--- src/rtl/rotator_pkg.sv ---
// Shared defaults and FSM state encoding for the rotator family.
package rotator_pkg;

  localparam int DEF_WIDTH = 8;
  localparam int DEF_AMT_W = 3;

  typedef enum logic [1:0] {
    IDLE   = 2'd0,
    ROTATE = 2'd1,
    DONE   = 2'd2
  } rot_state_t;

endpackage

--- src/rtl/left_rotate_step.sv ---
// Combinational single-bit left rotate: the MSB wraps around into bit 0.
module left_rotate_step #(
  parameter int WIDTH = rotator_pkg::DEF_WIDTH
) (
  input  logic [WIDTH-1:0] word_in,
  output logic [WIDTH-1:0] word_out
);

  assign word_out = {word_in[WIDTH-2:0], word_in[WIDTH-1]};

endmodule

--- src/rtl/seq_left_rotator.sv ---
// Sequential left rotator: captures a word and an amount on start, rotates
// one bit per clock, and publishes the result with a one-cycle done pulse.
module seq_left_rotator
  import rotator_pkg::*;
#(
  parameter int WIDTH = DEF_WIDTH,
  parameter int AMT_W = DEF_AMT_W
) (
  input  logic             clk,
  input  logic             rst_n,
  input  logic             start,
  input  logic [WIDTH-1:0] d_in,
  input  logic [AMT_W-1:0] bit_amount,
  output logic             busy,
  output logic             done,
  output logic [WIDTH-1:0] d_out
);

  rot_state_t       state;
  rot_state_t       state_next;
  logic [WIDTH-1:0] work;
  logic [WIDTH-1:0] work_rot;
  logic [AMT_W-1:0] cnt;
  logic [WIDTH-1:0] result;
  logic             take;
  logic             shift;
  logic             last_step;

  left_rotate_step #(.WIDTH(WIDTH)) u_step (
    .word_in  (work),
    .word_out (work_rot)
  );

  // cnt counts remaining rotations; at 1 the step output is the final result.
  assign last_step = (cnt == AMT_W'(1));

  // State register; reset clears it immediately without waiting for clk.
  always_ff @(posedge clk or negedge rst_n) begin
    if (!rst_n) begin
      state <= IDLE;
    end else begin
      state <= state_next;
    end
  end

  // Next-state logic; a new request is accepted in IDLE and in DONE.
  always_comb begin
    state_next = state;
    take       = 1'b0;
    shift      = 1'b0;
    unique case (state)
      IDLE, DONE: begin
        if (start) begin
          take       = 1'b1;
          state_next = (bit_amount == '0) ? DONE : ROTATE;
        end else begin
          state_next = IDLE;
        end
      end
      ROTATE: begin
        shift = 1'b1;
        if (last_step) begin
          state_next = DONE;
        end
      end
      default: state_next = IDLE;
    endcase
  end

  // Working register and counter: load on accept, rotate and count down after.
  always_ff @(posedge clk or negedge rst_n) begin
    if (!rst_n) begin
      work <= '0;
      cnt  <= '0;
    end else if (take) begin
      work <= d_in;
      cnt  <= bit_amount;
    end else if (shift) begin
      work <= work_rot;
      cnt  <= cnt - AMT_W'(1);
    end
  end

  // Result register: written only on entry to DONE so it holds steady otherwise.
  always_ff @(posedge clk or negedge rst_n) begin
    if (!rst_n) begin
      result <= '0;
    end else if (take && (bit_amount == '0)) begin
      result <= d_in;
    end else if (shift && last_step) begin
      result <= work_rot;
    end
  end

  // Status outputs decode straight from the state.
  always_comb begin
    busy  = (state == ROTATE);
    done  = (state == DONE);
    d_out = result;
  end

endmodule

--- config.mk ---
export PLATFORM = asap7
export DESIGN_NAME = seq_left_rotator
export DESIGN_NICKNAME = d
export VERILOG_FILES = /design/src/rtl/rotator_pkg.sv /design/src/rtl/left_rotate_step.sv /design/src/rtl/seq_left_rotator.sv
export SDC_FILE = /design/constraint.sdc
export NUM_CORES = 1
export LEC_CHECK = 0
export BUFFER_PORTS_ARGS = -buffer_cell BUFx2_ASAP7_75t_R
export CAP_MARGIN = 20
export CORE_UTILIZATION = 40
export CORNER = BC
export DETAILED_ROUTE_END_ITERATION = 10
export HOLD_SLACK_MARGIN = 8.0
export SYNTH_ARGS = -nofsm -noshare
export SYNTH_HDL_FRONTEND = slang
export SYNTH_HIERARCHICAL = 1
export SYNTH_MINIMUM_KEEP_SIZE = 0
export SYNTH_SLANG_ARGS = --single-unit
--- constraint.sdc ---
# times in ps, capacitances in fF
create_clock -name clk -period 320 [get_ports clk]
set_input_delay 0 -clock clk [delete_from_list [all_inputs] [get_ports clk]]
set_output_delay 0 -clock clk [all_outputs]
set_load 0.5 [all_outputs]
==> results of run 1 <==
## area by class of cell
type	instances	share of cell area
clock buffers	4	0.0130
inverters	21	0.0421
flip-flops and latches	21	0.354
repair buffers	61	0.198
tie cells	21	0.0408
multi-input cells	61	0.293
well taps	46	0.0596
## worst max-delay path, stage by stage, from the launching register on
cell and delay (ps):
DFFASRHQNx1 57, INVx1 34, AND5x2 56, AO21x1 21
OA22x2 16, BUFx2 12
## cells in the final DEF, fill, tap and decap left out
master       instances
AND2x4               1
NOR2x1               9
AND4x2               1
OA22x2               8
AO221x1              1
OR2x4                1
DFFASRHQNx1         21
OA21x2               1
AO32x1              11
AOI211x1             1
INVx1               20
OR3x1                2
TIEHIx1             21
INVx3                1
AO21x1              18
NAND2x1              2
AND2x2               2
BUFx2               65
AND5x2               1
OR2x2                2
## cells by family after synthesis
| kind of cell | Yosys count | share of synthesized area |
|---|---|---|
| buffers and inverters | 35 | 0.129 |
| DFF | 21 | 0.474 |
| other | 1 | 0.00261 |
| and+or+nand+nor | 21 | 0.129 |
| AOI/OAI and AO/OA | 40 | 0.265 |
## registers in the layout (all words and copies together), names as in the netlist
| register | cells |
|---|---|
| work | 8 |
| state | 2 |
| cnt | 3 |
| d_out | 8 |
## power by group
part	total (mW)	switching (mW)	internal, mW	leakage (nW)
sequential	0.214	0.0423	0.172	2.42
clock	0.0471	0.0304	0.0168	0.174
combinational	0.296	0.125	0.171	7.18
total	0.557	0.197	0.360	9.77
## per-stage QoR
stage | hold slack [ps] | cells | area (um^2) | setup slack (ps)
after floorplan | -16.9 | 138 | 17.7 | 153
after global placement | 11.0 | 193 | 19.4 | 130
after detailed placement | 10.9 | 193 | 19.4 | 126
after CTS | 11.1 | 235 | 22.5 | 111
after global routing | 10.6 | 235 | 22.5 | 104
final | 12.0 | 235 | 22.5 | 110
## path summary, 6_finish.rpt
check	depth (start not counted)	startpoint	endpoint
hold / removal	5	d_in[2]	work[2]
setup reg to reg	5	state[0]	d_out[4]
hold reg to reg	2	work[1]	work[1]
max in group asynchronous	5	rst_n	d_out[2]
min in group asynchronous	5	rst_n	state[0]
setup / recovery	5	state[0]	d_out[4]
## timing repair
action | 4_1_cts | 5_1_grt
hold buffers | 38 | 0
gates resized for setup | 0 | 0
endpoints found under the hold margin | 41 | 0
## metal layers
layer	vias to the layer above	share of wire	routed length (um)	GRT usage
M1	518	-	-	-
M2	703	0.37	120	0.128
M3	76	0.49	157	0.119
M4	21	0.068	22	0.0131
M5	0	0.065	21	0.0319
M6	0	0	0	0
M7	-	0	0	0
==> reports/qor.yml, run 1 <==
detailed_routing:
  via_per_inst: 5.61
  routed_wl_um: 322
  final_antenna_net_count: 0
  drc_errors: 0
  wl_per_cell_um: 1.37
  drt_iter0_drc: 33
  first_pass_iters: 2
  vias: 1318
logic_synthesis:
  synth_top_area_share: 0.474
  synth_commonest_cells: "DFFASRHQNx1, INVx1, AO21x1, BUFx2, AO32x1"
  synth_top_cell_by_area: "DFFASRHQNx1"
  ys.flop_type: "DFFASRHQNx1"
  avgSynthCellArea_um2: 0.142
  ys_seq_area_frac: 0.474
  yosysMostFrequentCell: "DFFASRHQNx1"
  ys_warn_count: 33
  netlist_area_um2: 16.8
  ys_ff_latch: 21
  synth.distinct_cells: 22
  synthArstFlopShare: 1.00
  ys_top_cells_by_area: "DFFASRHQNx1, AO21x1, AO32x1, OA22x2, BUFx2"
  synth_cells: 118
clock_tree:
  cts-htree-levels: 1
  cts_tree: "built"
  cts.sinks: 21
  clkLatencyLatePin_ps: 35
  clockBufferDepth: 2
  root_buffer: "BUFx2"
  path_clk_slew_ps: 26
  numCtsBuffers: 3
  cts_setup_buffers: 0
setup_path:
  cp.required_ps: 343
  worst_ep_arrival_time_ps: 234
  crit_path_end_kind: "flop"
  rrSetupSlack_ps: 110
  cp_max_fo: 17
  cp-start-kind: "flop"
  critical_path_class: "reg2reg"
pwr:
  total_power_mw: 0.557
  p_leak_nw: 9.77
  ir_drop_v: 0.00594
  pwr_density_cell_mw_per_mm2: 24700
placed_design:
  gp_congestion: 0.458
  dp_hpwl_um: 222
  portBuffers: 23
layout:
  seq_area_um2: 7.96
  multiInputGateArea_um2: 6.60
  utilization: 0.564
  nets: 204
  syn_to_final_growth_pct: 34.1
  fillers: 243
  drive_gt1_frac: 0.439
  diodes: 0
run_status:
  status: "completed"
floorplan:
  core_area_um2: 39.9
  ios: 24
  die_w_um: 8.48
  dieHeight_um: 8.48
  rows: 23
  die_area_um2: 71.9
  start_util: 0.421
timing:
  rsz0062_at_grt: "false"
  tns_ps: 0
  setup_viol: 0
  fin_crit_sh: 0.657
  worstMarginPinSlew_ps: 67.5
  hold_viol: 0
  fmax_ghz: 4.75
  period_needed_ps: 210
  slew_violations: 0
  fin_skew_ps: 2.55
  slew_headroom: 0.789
job:
  cap_viol_max_count: 0
hold_path:
  hold_class: "in2reg"
grt:
  grt.overflow.total: 0
  grt_max_degree: 22
  grt_pass1_wl_um: 531
  grt_usage: 0.0595
  grt_pass1_vias: 1243
(Power assumes the default switching activity.)
==> run 2, diff against run 1 <==
--- a/config.mk
+++ b/config.mk
@@ -5,6 +5,7 @@
 export SDC_FILE = /design/constraint.sdc
 export NUM_CORES = 1
 export LEC_CHECK = 0
+export ABC_AREA = 1
 export BUFFER_PORTS_ARGS = -buffer_cell BUFx2_ASAP7_75t_R
 export CAP_MARGIN = 20
 export CORE_UTILIZATION = 40
==> constraint.sdc (replaced) <==
# times in ps, capacitances in fF
create_clock -name clk -period 185 [get_ports clk]
set_input_delay 0 -clock clk [delete_from_list [all_inputs] [get_ports clk]]
set_output_delay 0 -clock clk [all_outputs]
set_load 0.5 [all_outputs]
==> run 2 against run 1 <==
Critical path depth is the same; combinational power grew 130%; clock skew shrank 0.092 ps; cell area grew 19%; global-route usage shrank 0.45 points.
==> reports/qor.yml, run 2 <==
layout:
  diodes: 0  # unchanged
  most-common-layout-cells: "BUFx2, INVx1, OAI21x1"
  syn_to_final_growth_pct: 28.9
  nets: 241  # +18%
  fillers: 267  # +9.9%
  layout_commonest_cell: "BUFx2"
  multiInputGateArea_um2: 9.89  # +50%
  seq_area_um2: 7.96  # unchanged
  drive_gt1_frac: 0.323  # -0.116
clock_tree:
  root_buffer: "BUFx2"
  cts-htree-levels: 1  # unchanged
  cts_tree: "built"
  numCtsBuffers: 3  # unchanged
  clkLatencyLatePin_ps: 34  # about the same
  cts_setup_buffers: 0  # unchanged
  cts.sinks: 21  # unchanged
  path_clk_slew_ps: 26  # about the same
  clockBufferDepth: 2  # unchanged
timing:
  slew_violations: 0  # unchanged
  worstMarginPinSlew_ps: 93.4  # +26.0 ps
  fin_skew_ps: 2.46  # -0.0920 ps
  setup_viol: 0  # unchanged
  slew_headroom: 0.708  # -0.0812
  tns_ps: 0  # unchanged
  fmax_ghz: 5.88  # +24%
  hold_viol: 0  # unchanged
  period_needed_ps: 170  # -40.4 ps
  fin_crit_sh: 0.919  # +0.261
  rsz0062_at_grt: "false"
hold_path:
  hold_class: "in2reg"
detailed_routing:
  wl_per_cell_um: 1.27  # -7.6%
  route.m3.wl_um: 167  # +6.4%
  top_layer: "M5"
  drt_iter0_drc: 17  # -48%
  drc_errors: 0  # unchanged
  drt-m2-wl_um: 147  # +23%
  via_per_inst: 5.30  # -5.5%
  first_pass_iters: 3  # +1
  vias: 1474  # +12%
  final_antenna_net_count: 0  # unchanged
  route.m4.wl_um: 20  # -9.1%
  routed_wl_um: 352  # +9.3%
logic_synthesis:
  netlist_area_um2: 20.8  # +24%
  synthArstFlopShare: 1.00  # unchanged
  synth.distinct_cells: 20  # -9.1%
  synth_commonest_cells: "INVx1, OAI21x1, DFFASRHQNx1, NAND3x1, NAND2x1"
  ys_ff_latch: 21  # unchanged
  avgSynthCellArea_um2: 0.135  # -5.0%
  ys.flop_type: "DFFASRHQNx1"
  synth_top_cell_by_area: "DFFASRHQNx1"
  synthAdderAreaFrac: 0  # unchanged
  ys_warn_count: 33  # unchanged
  synth-compound-area-share: 0.232  # -0.0330
  synth_top_area_share: 0.383  # -0.0917
  synth-simple-area-share: 0.235  # +0.107
  synth_xor_area_frac: 0.00771  # +0.00771
  ys_top_cells_by_area: "DFFASRHQNx1, OAI21x1, NAND3x1, INVx1, AOI22x1"
  synth_comb_area_leader: "simple AND/OR/NAND/NOR gates"
  synth_cells: 154  # +31%
  ys_seq_area_frac: 0.383  # -0.0917
  yosysMostFrequentCell: "INVx1"
pwr:
  pwr_density_cell_mw_per_mm2: 41000  # +66%
  total_power_mw: 1.10  # +97%
  p_leak_nw: 12.0  # +22%
  ir_drop_v: 0.00707  # +19%
setup_path:
  crit_path_end_kind: "flop"
  cp-start-kind: "flop"
  worst_ep_arrival_time_ps: 192  # -42 ps
  critical_path_class: "reg2reg"
  cp.required_ps: 207  # -136 ps
  cp_max_fo: 18  # +1
floorplan:
  die_area_um2: 84.9  # +18%
  rows: 26  # +13%
  die_w_um: 9.21  # +8.7%
  core_area_um2: 50.4  # +26%
  dieHeight_um: 9.21  # +8.7%
  ios: 24  # unchanged
  start_util: 0.413  # -0.00788
grt:
  grt_pass1_vias: 1462  # +18%
  grt_pass1_wl_um: 627  # +18%
  grt.overflow.total: 0  # unchanged
  grt_max_degree: 22  # unchanged
  grt_usage: 0.0550  # -0.00452
job:
  cap_viol_max_count: 0  # unchanged
placed_design:
  portBuffers: 23  # unchanged
  dp_hpwl_um: 267  # +20%
  gp_congestion: 0.501  # +9.4%
run_status:
  status: "completed"
==> run 2: cell types whose count changed in the layout (fill, tap and decap cells not counted), sizes merged, moves of 9 or more <==
| cell | previous run | this run |
|---|---|---|
| AO21 | 18 | 1 |
| AO32 | 11 | 0 |
| AOI22 | 0 | 9 |
| INV | 21 | 40 |
| NAND2 | 2 | 14 |
| NAND3 | 0 | 16 |
| OAI21 | 0 | 26 |
==> run 2: area by class of cell <==
class                   instances  area share
tie cells                      21      0.0342
flip-flops and latches         21       0.297
multi-input cells              79       0.368
inverters                      40      0.0658
well taps                      52      0.0565
clock buffers                   4      0.0109
repair buffers                 61       0.167
==> run 2: kinds of logic after synthesis <==
kind of cell	after synthesis
other cells	1
compound gates	39
xor+xnor	1
buf+inv	53
flops	21
simple gates	39
==> run 2: final timing paths <==
| path | startpoint | endpoint | slack, ps | cells after the start |
|---|---|---|---|---|
| worst max-delay path | state[0] | d_out[2] | 15 | 5 |
| worst min-delay path | bit_amount[0] | cnt[0] | 9 | 5 |
| worst max register to register | state[0] | d_out[2] | 15 | 5 |
| worst min register to register | work[6] | work[6] | 38 | 1 |
| max in group asynchronous | rst_n | state[0] | 151 | 5 |
| min in group asynchronous | rst_n | d_out[4] | 14 | 5 |
==> run 2: where the power goes <==
group,internal [mW],switching (mW)
clock network,0.0290,0.0514
registers,0.297,0.0555
logic,0.278,0.390
total,0.604,0.496
==> run 2: routing by layer <==
layer  global-route usage  vias to the layer above
M3                  0.104                       60
M1                      -                      596
M5                 0.0214                        0
M4                 0.0152                       16
M2                  0.128                      802
M6                      0                        0
M7                      0                        -
==> run 2: through the flow <==
step | area [um^2] | hold WS (ps) | std cells | utilization | setup slack [ps]
floorplan | 21.7 | -16.9 | 174 | - | 16.9
global placement | 24.0 | 10.8 | 239 | 0.476 | 22.5
detailed placement | 24.0 | 10.8 | 239 | 0.476 | 19.9
CTS | 26.8 | 8.19 | 278 | 0.532 | 15.9
global route | 26.8 | 8.70 | 278 | 0.532 | 8.38
finish | 26.8 | 8.92 | 278 | 0.532 | 15.0
==> run 2: timing repair <==
| item | CTS | global route |
|---|---|---|
| hold endpoints to repair | 41 | 0 |
| gates resized for setup | 0 | 0 |
| hold buffers | 35 | 0 |
==> run 2: critical path: stages, from the launching register on <==
cell and delay, ps:
DFFASRHQNx1 50, AND2x2 26, BUFx3 32, NAND3x1 25, NAND2x1 10, OAI21x1 9
==> run 3, diff against run 2 <==
--- a/config.mk
+++ b/config.mk
@@ -5,7 +5,6 @@
 export SDC_FILE = /design/constraint.sdc
 export NUM_CORES = 1
 export LEC_CHECK = 0
-export ABC_AREA = 1
 export BUFFER_PORTS_ARGS = -buffer_cell BUFx2_ASAP7_75t_R
 export CAP_MARGIN = 20
 export CORE_UTILIZATION = 40
@@ -17,3 +16,4 @@
 export SYNTH_HIERARCHICAL = 1
 export SYNTH_MINIMUM_KEEP_SIZE = 0
 export SYNTH_SLANG_ARGS = --single-unit
+export TNS_END_PERCENT = 1
==> run 3 against run 2 <==
Register-to-register slack got worse by 6 ps; flip-flop and latch count did not move; core utilization rose by 4.7 points; non-clock buffer count rose by 5; critical endpoint is now d_out[3]; highest routed layer unchanged.
==> reports/qor.yml, run 3 (same netlist as run 1, synthesis figures left out) <==
run_status:
  status: "completed"
clock_tree:
  cts.sinks: 21  # unchanged
  root_buffer: "BUFx2"
  clockBufferDepth: 2  # unchanged
  clkLatencyLatePin_ps: 35  # about the same
  cts-htree-levels: 1  # unchanged
  path_clk_slew_ps: 27  # +2 ps
  cts_tree: "built"
  numCtsBuffers: 3  # unchanged
  cts_setup_buffers: 0  # unchanged
pwr:
  clkPwrFrac: 0.111  # +0.038
  netSwitchingPower_mw: 0.348  # -30%
  pwr_density_cell_mw_per_mm2: 44300  # +8.1%
  ir_drop_v: 0.00950  # +34%
  p_sw_frac: 0.340  # -0.111
  p_leak_nw: 10.4  # -13%
  p_comb_frac: 0.549  # -0.058
  internal-power_mw: 0.676  # +12%
  seq_power_share: 0.340  # +0.020
timing:
  fin_skew_ps: 2.62  # +0.155 ps
  period_needed_ps: 176  # +6.28 ps
  tns_ps: 0  # unchanged
  slew_violations: 0  # unchanged
  hold_viol: 0  # unchanged
  fin_crit_sh: 0.953  # +0.0339
  setup_viol: 0  # unchanged
  slew_headroom: 0.792  # +0.0843
  worstMarginPinSlew_ps: 66.5  # -27.0 ps
  layout_setup_ws_ps: 8.74  # -6.28 ps
  rsz0062_at_grt: "false"
  fmax_ghz: 5.67  # -3.6%
setup_path:
  critical_path_class: "reg2reg"
  cp-start-kind: "flop"
  cp_max_fo: 17  # -1
  worst_ep_arrival_time_ps: 199  # +8 ps
  crit_path_end_kind: "flop"
  reg2reg_depth: 5  # unchanged
  cp.required_ps: 208  # about the same
detailed_routing:
  first_pass_iters: 2  # -1
  drt_iter0_drc: 19  # +2
  vias: 1335  # -9.4%
  routed_wl_um: 325  # -7.7%
  via_per_inst: 5.56  # +4.9%
  wl_per_cell_um: 1.35  # +6.9%
  drc_errors: 0  # unchanged
  final_antenna_net_count: 0  # unchanged
layout:
  syn_to_final_growth_pct: 37.7
  nets: 209  # -13%
  layout_commonest_cell: "BUFx2"
  diodes: 0  # unchanged
  drive_gt1_frac: 0.454  # +0.131
  design_area_um2: 23.1  # -14%
  fillers: 229  # -14%
  most-common-layout-cells: "BUFx2, DFFASRHQNx1, TIEHIx1"
  finalNonFillerCells: 240  # -14%
job:
  cap_viol_max_count: 0  # unchanged
hold_path:
  hold_class: "in2reg"
  worstHoldPathCells: 5  # unchanged
placed_design:
  portBuffers: 23  # unchanged
  pre_cts_ws_ps: 27.0  # +7.08 ps
  gp_congestion: 0.458  # -8.6%
  dp_hpwl_um: 231  # -13%
  dp.cells: 198  # -17%
  place_area_um2: 19.9  # -17%
grt:
  grt_usage: 0.0611  # +0.00608
  grt_max_degree: 22  # unchanged
  grt.overflow.total: 0  # unchanged
  grt_pass1_vias: 1328  # -9.2%
  grt_pass1_wl_um: 550  # -12%
floorplan:
  die_w_um: 8.48  # -8.0%
  dieHeight_um: 8.48  # -8.0%
  rows: 23  # -12%
  core_area_um2: 39.9  # -21%
  start_util: 0.421  # +0.00788
  ios: 24  # unchanged
  die_area_um2: 71.9  # -15%
run 3: per-stage QoR:
stage                      util  total power [mW]  hold WS (ps)
after floorplan               -             0.785         -16.9
after global placement    0.498             0.842          11.3
after detailed placement  0.498             0.844          11.3
after CTS                 0.579              1.03          10.2
after global routing      0.579              1.06          10.2
final                     0.579              1.02          11.1
run 3: worst max-delay path, stage by stage (launching register included):
cell         delay, ps
DFFASRHQNx1         52
INVx3                9
AND5x2              50
AO21x1              21
OA22x2              16
BUFx2               12
run 3: area by class of cell:
type / count / area (um^2) / area share
multi-input combinational: 61 / 6.60 / 0.286
timing repair buffer: 66 / 4.88 / 0.211
clock buffer: 4 / 0.452 / 0.0196
inverter: 21 / 0.948 / 0.0410
tie: 21 / 0.919 / 0.0397
tap: 46 / 1.34 / 0.0580
sequential: 21 / 7.96 / 0.344
run 3: repair_timing:
item                       CTS  global route
resized for setup            0             0
hold endpoints to repair    41             0
hold buffers                38             0
setup endpoints to repair    0             0
run 3: path summary, 6_finish.rpt:
path                       startpoint        to  slack (ps)
setup / recovery               cnt[0]  d_out[3]           9
hold / removal                d_in[2]   work[2]          11
setup reg to reg               cnt[0]  d_out[3]           9
hold reg to reg               work[0]   work[0]          51
max in group asynchronous       rst_n  d_out[2]         153
min in group asynchronous       rst_n  state[0]          16
run 3: power by group through the flow:
stage          combinational (mW)  sequential (mW)  clock [mW]
4_1_cts                     0.562            0.349       0.115
3_3_place_gp                0.488            0.354           0
3_5_place_dp                0.489            0.355           0
6_report                    0.562            0.348       0.113
5_1_grt                     0.591            0.354       0.119
2_1_floorplan               0.422            0.363           0
run 3: routing by layer:
layer  vias to the layer above  wire, um  global-route usage
M7                           -         0                   0
M6                           0         0                   0
M5                           0        18              0.0250
M4                          18        25              0.0191
M3                          68       161               0.127
M2                         721       120               0.127
M1                         528         -                   -
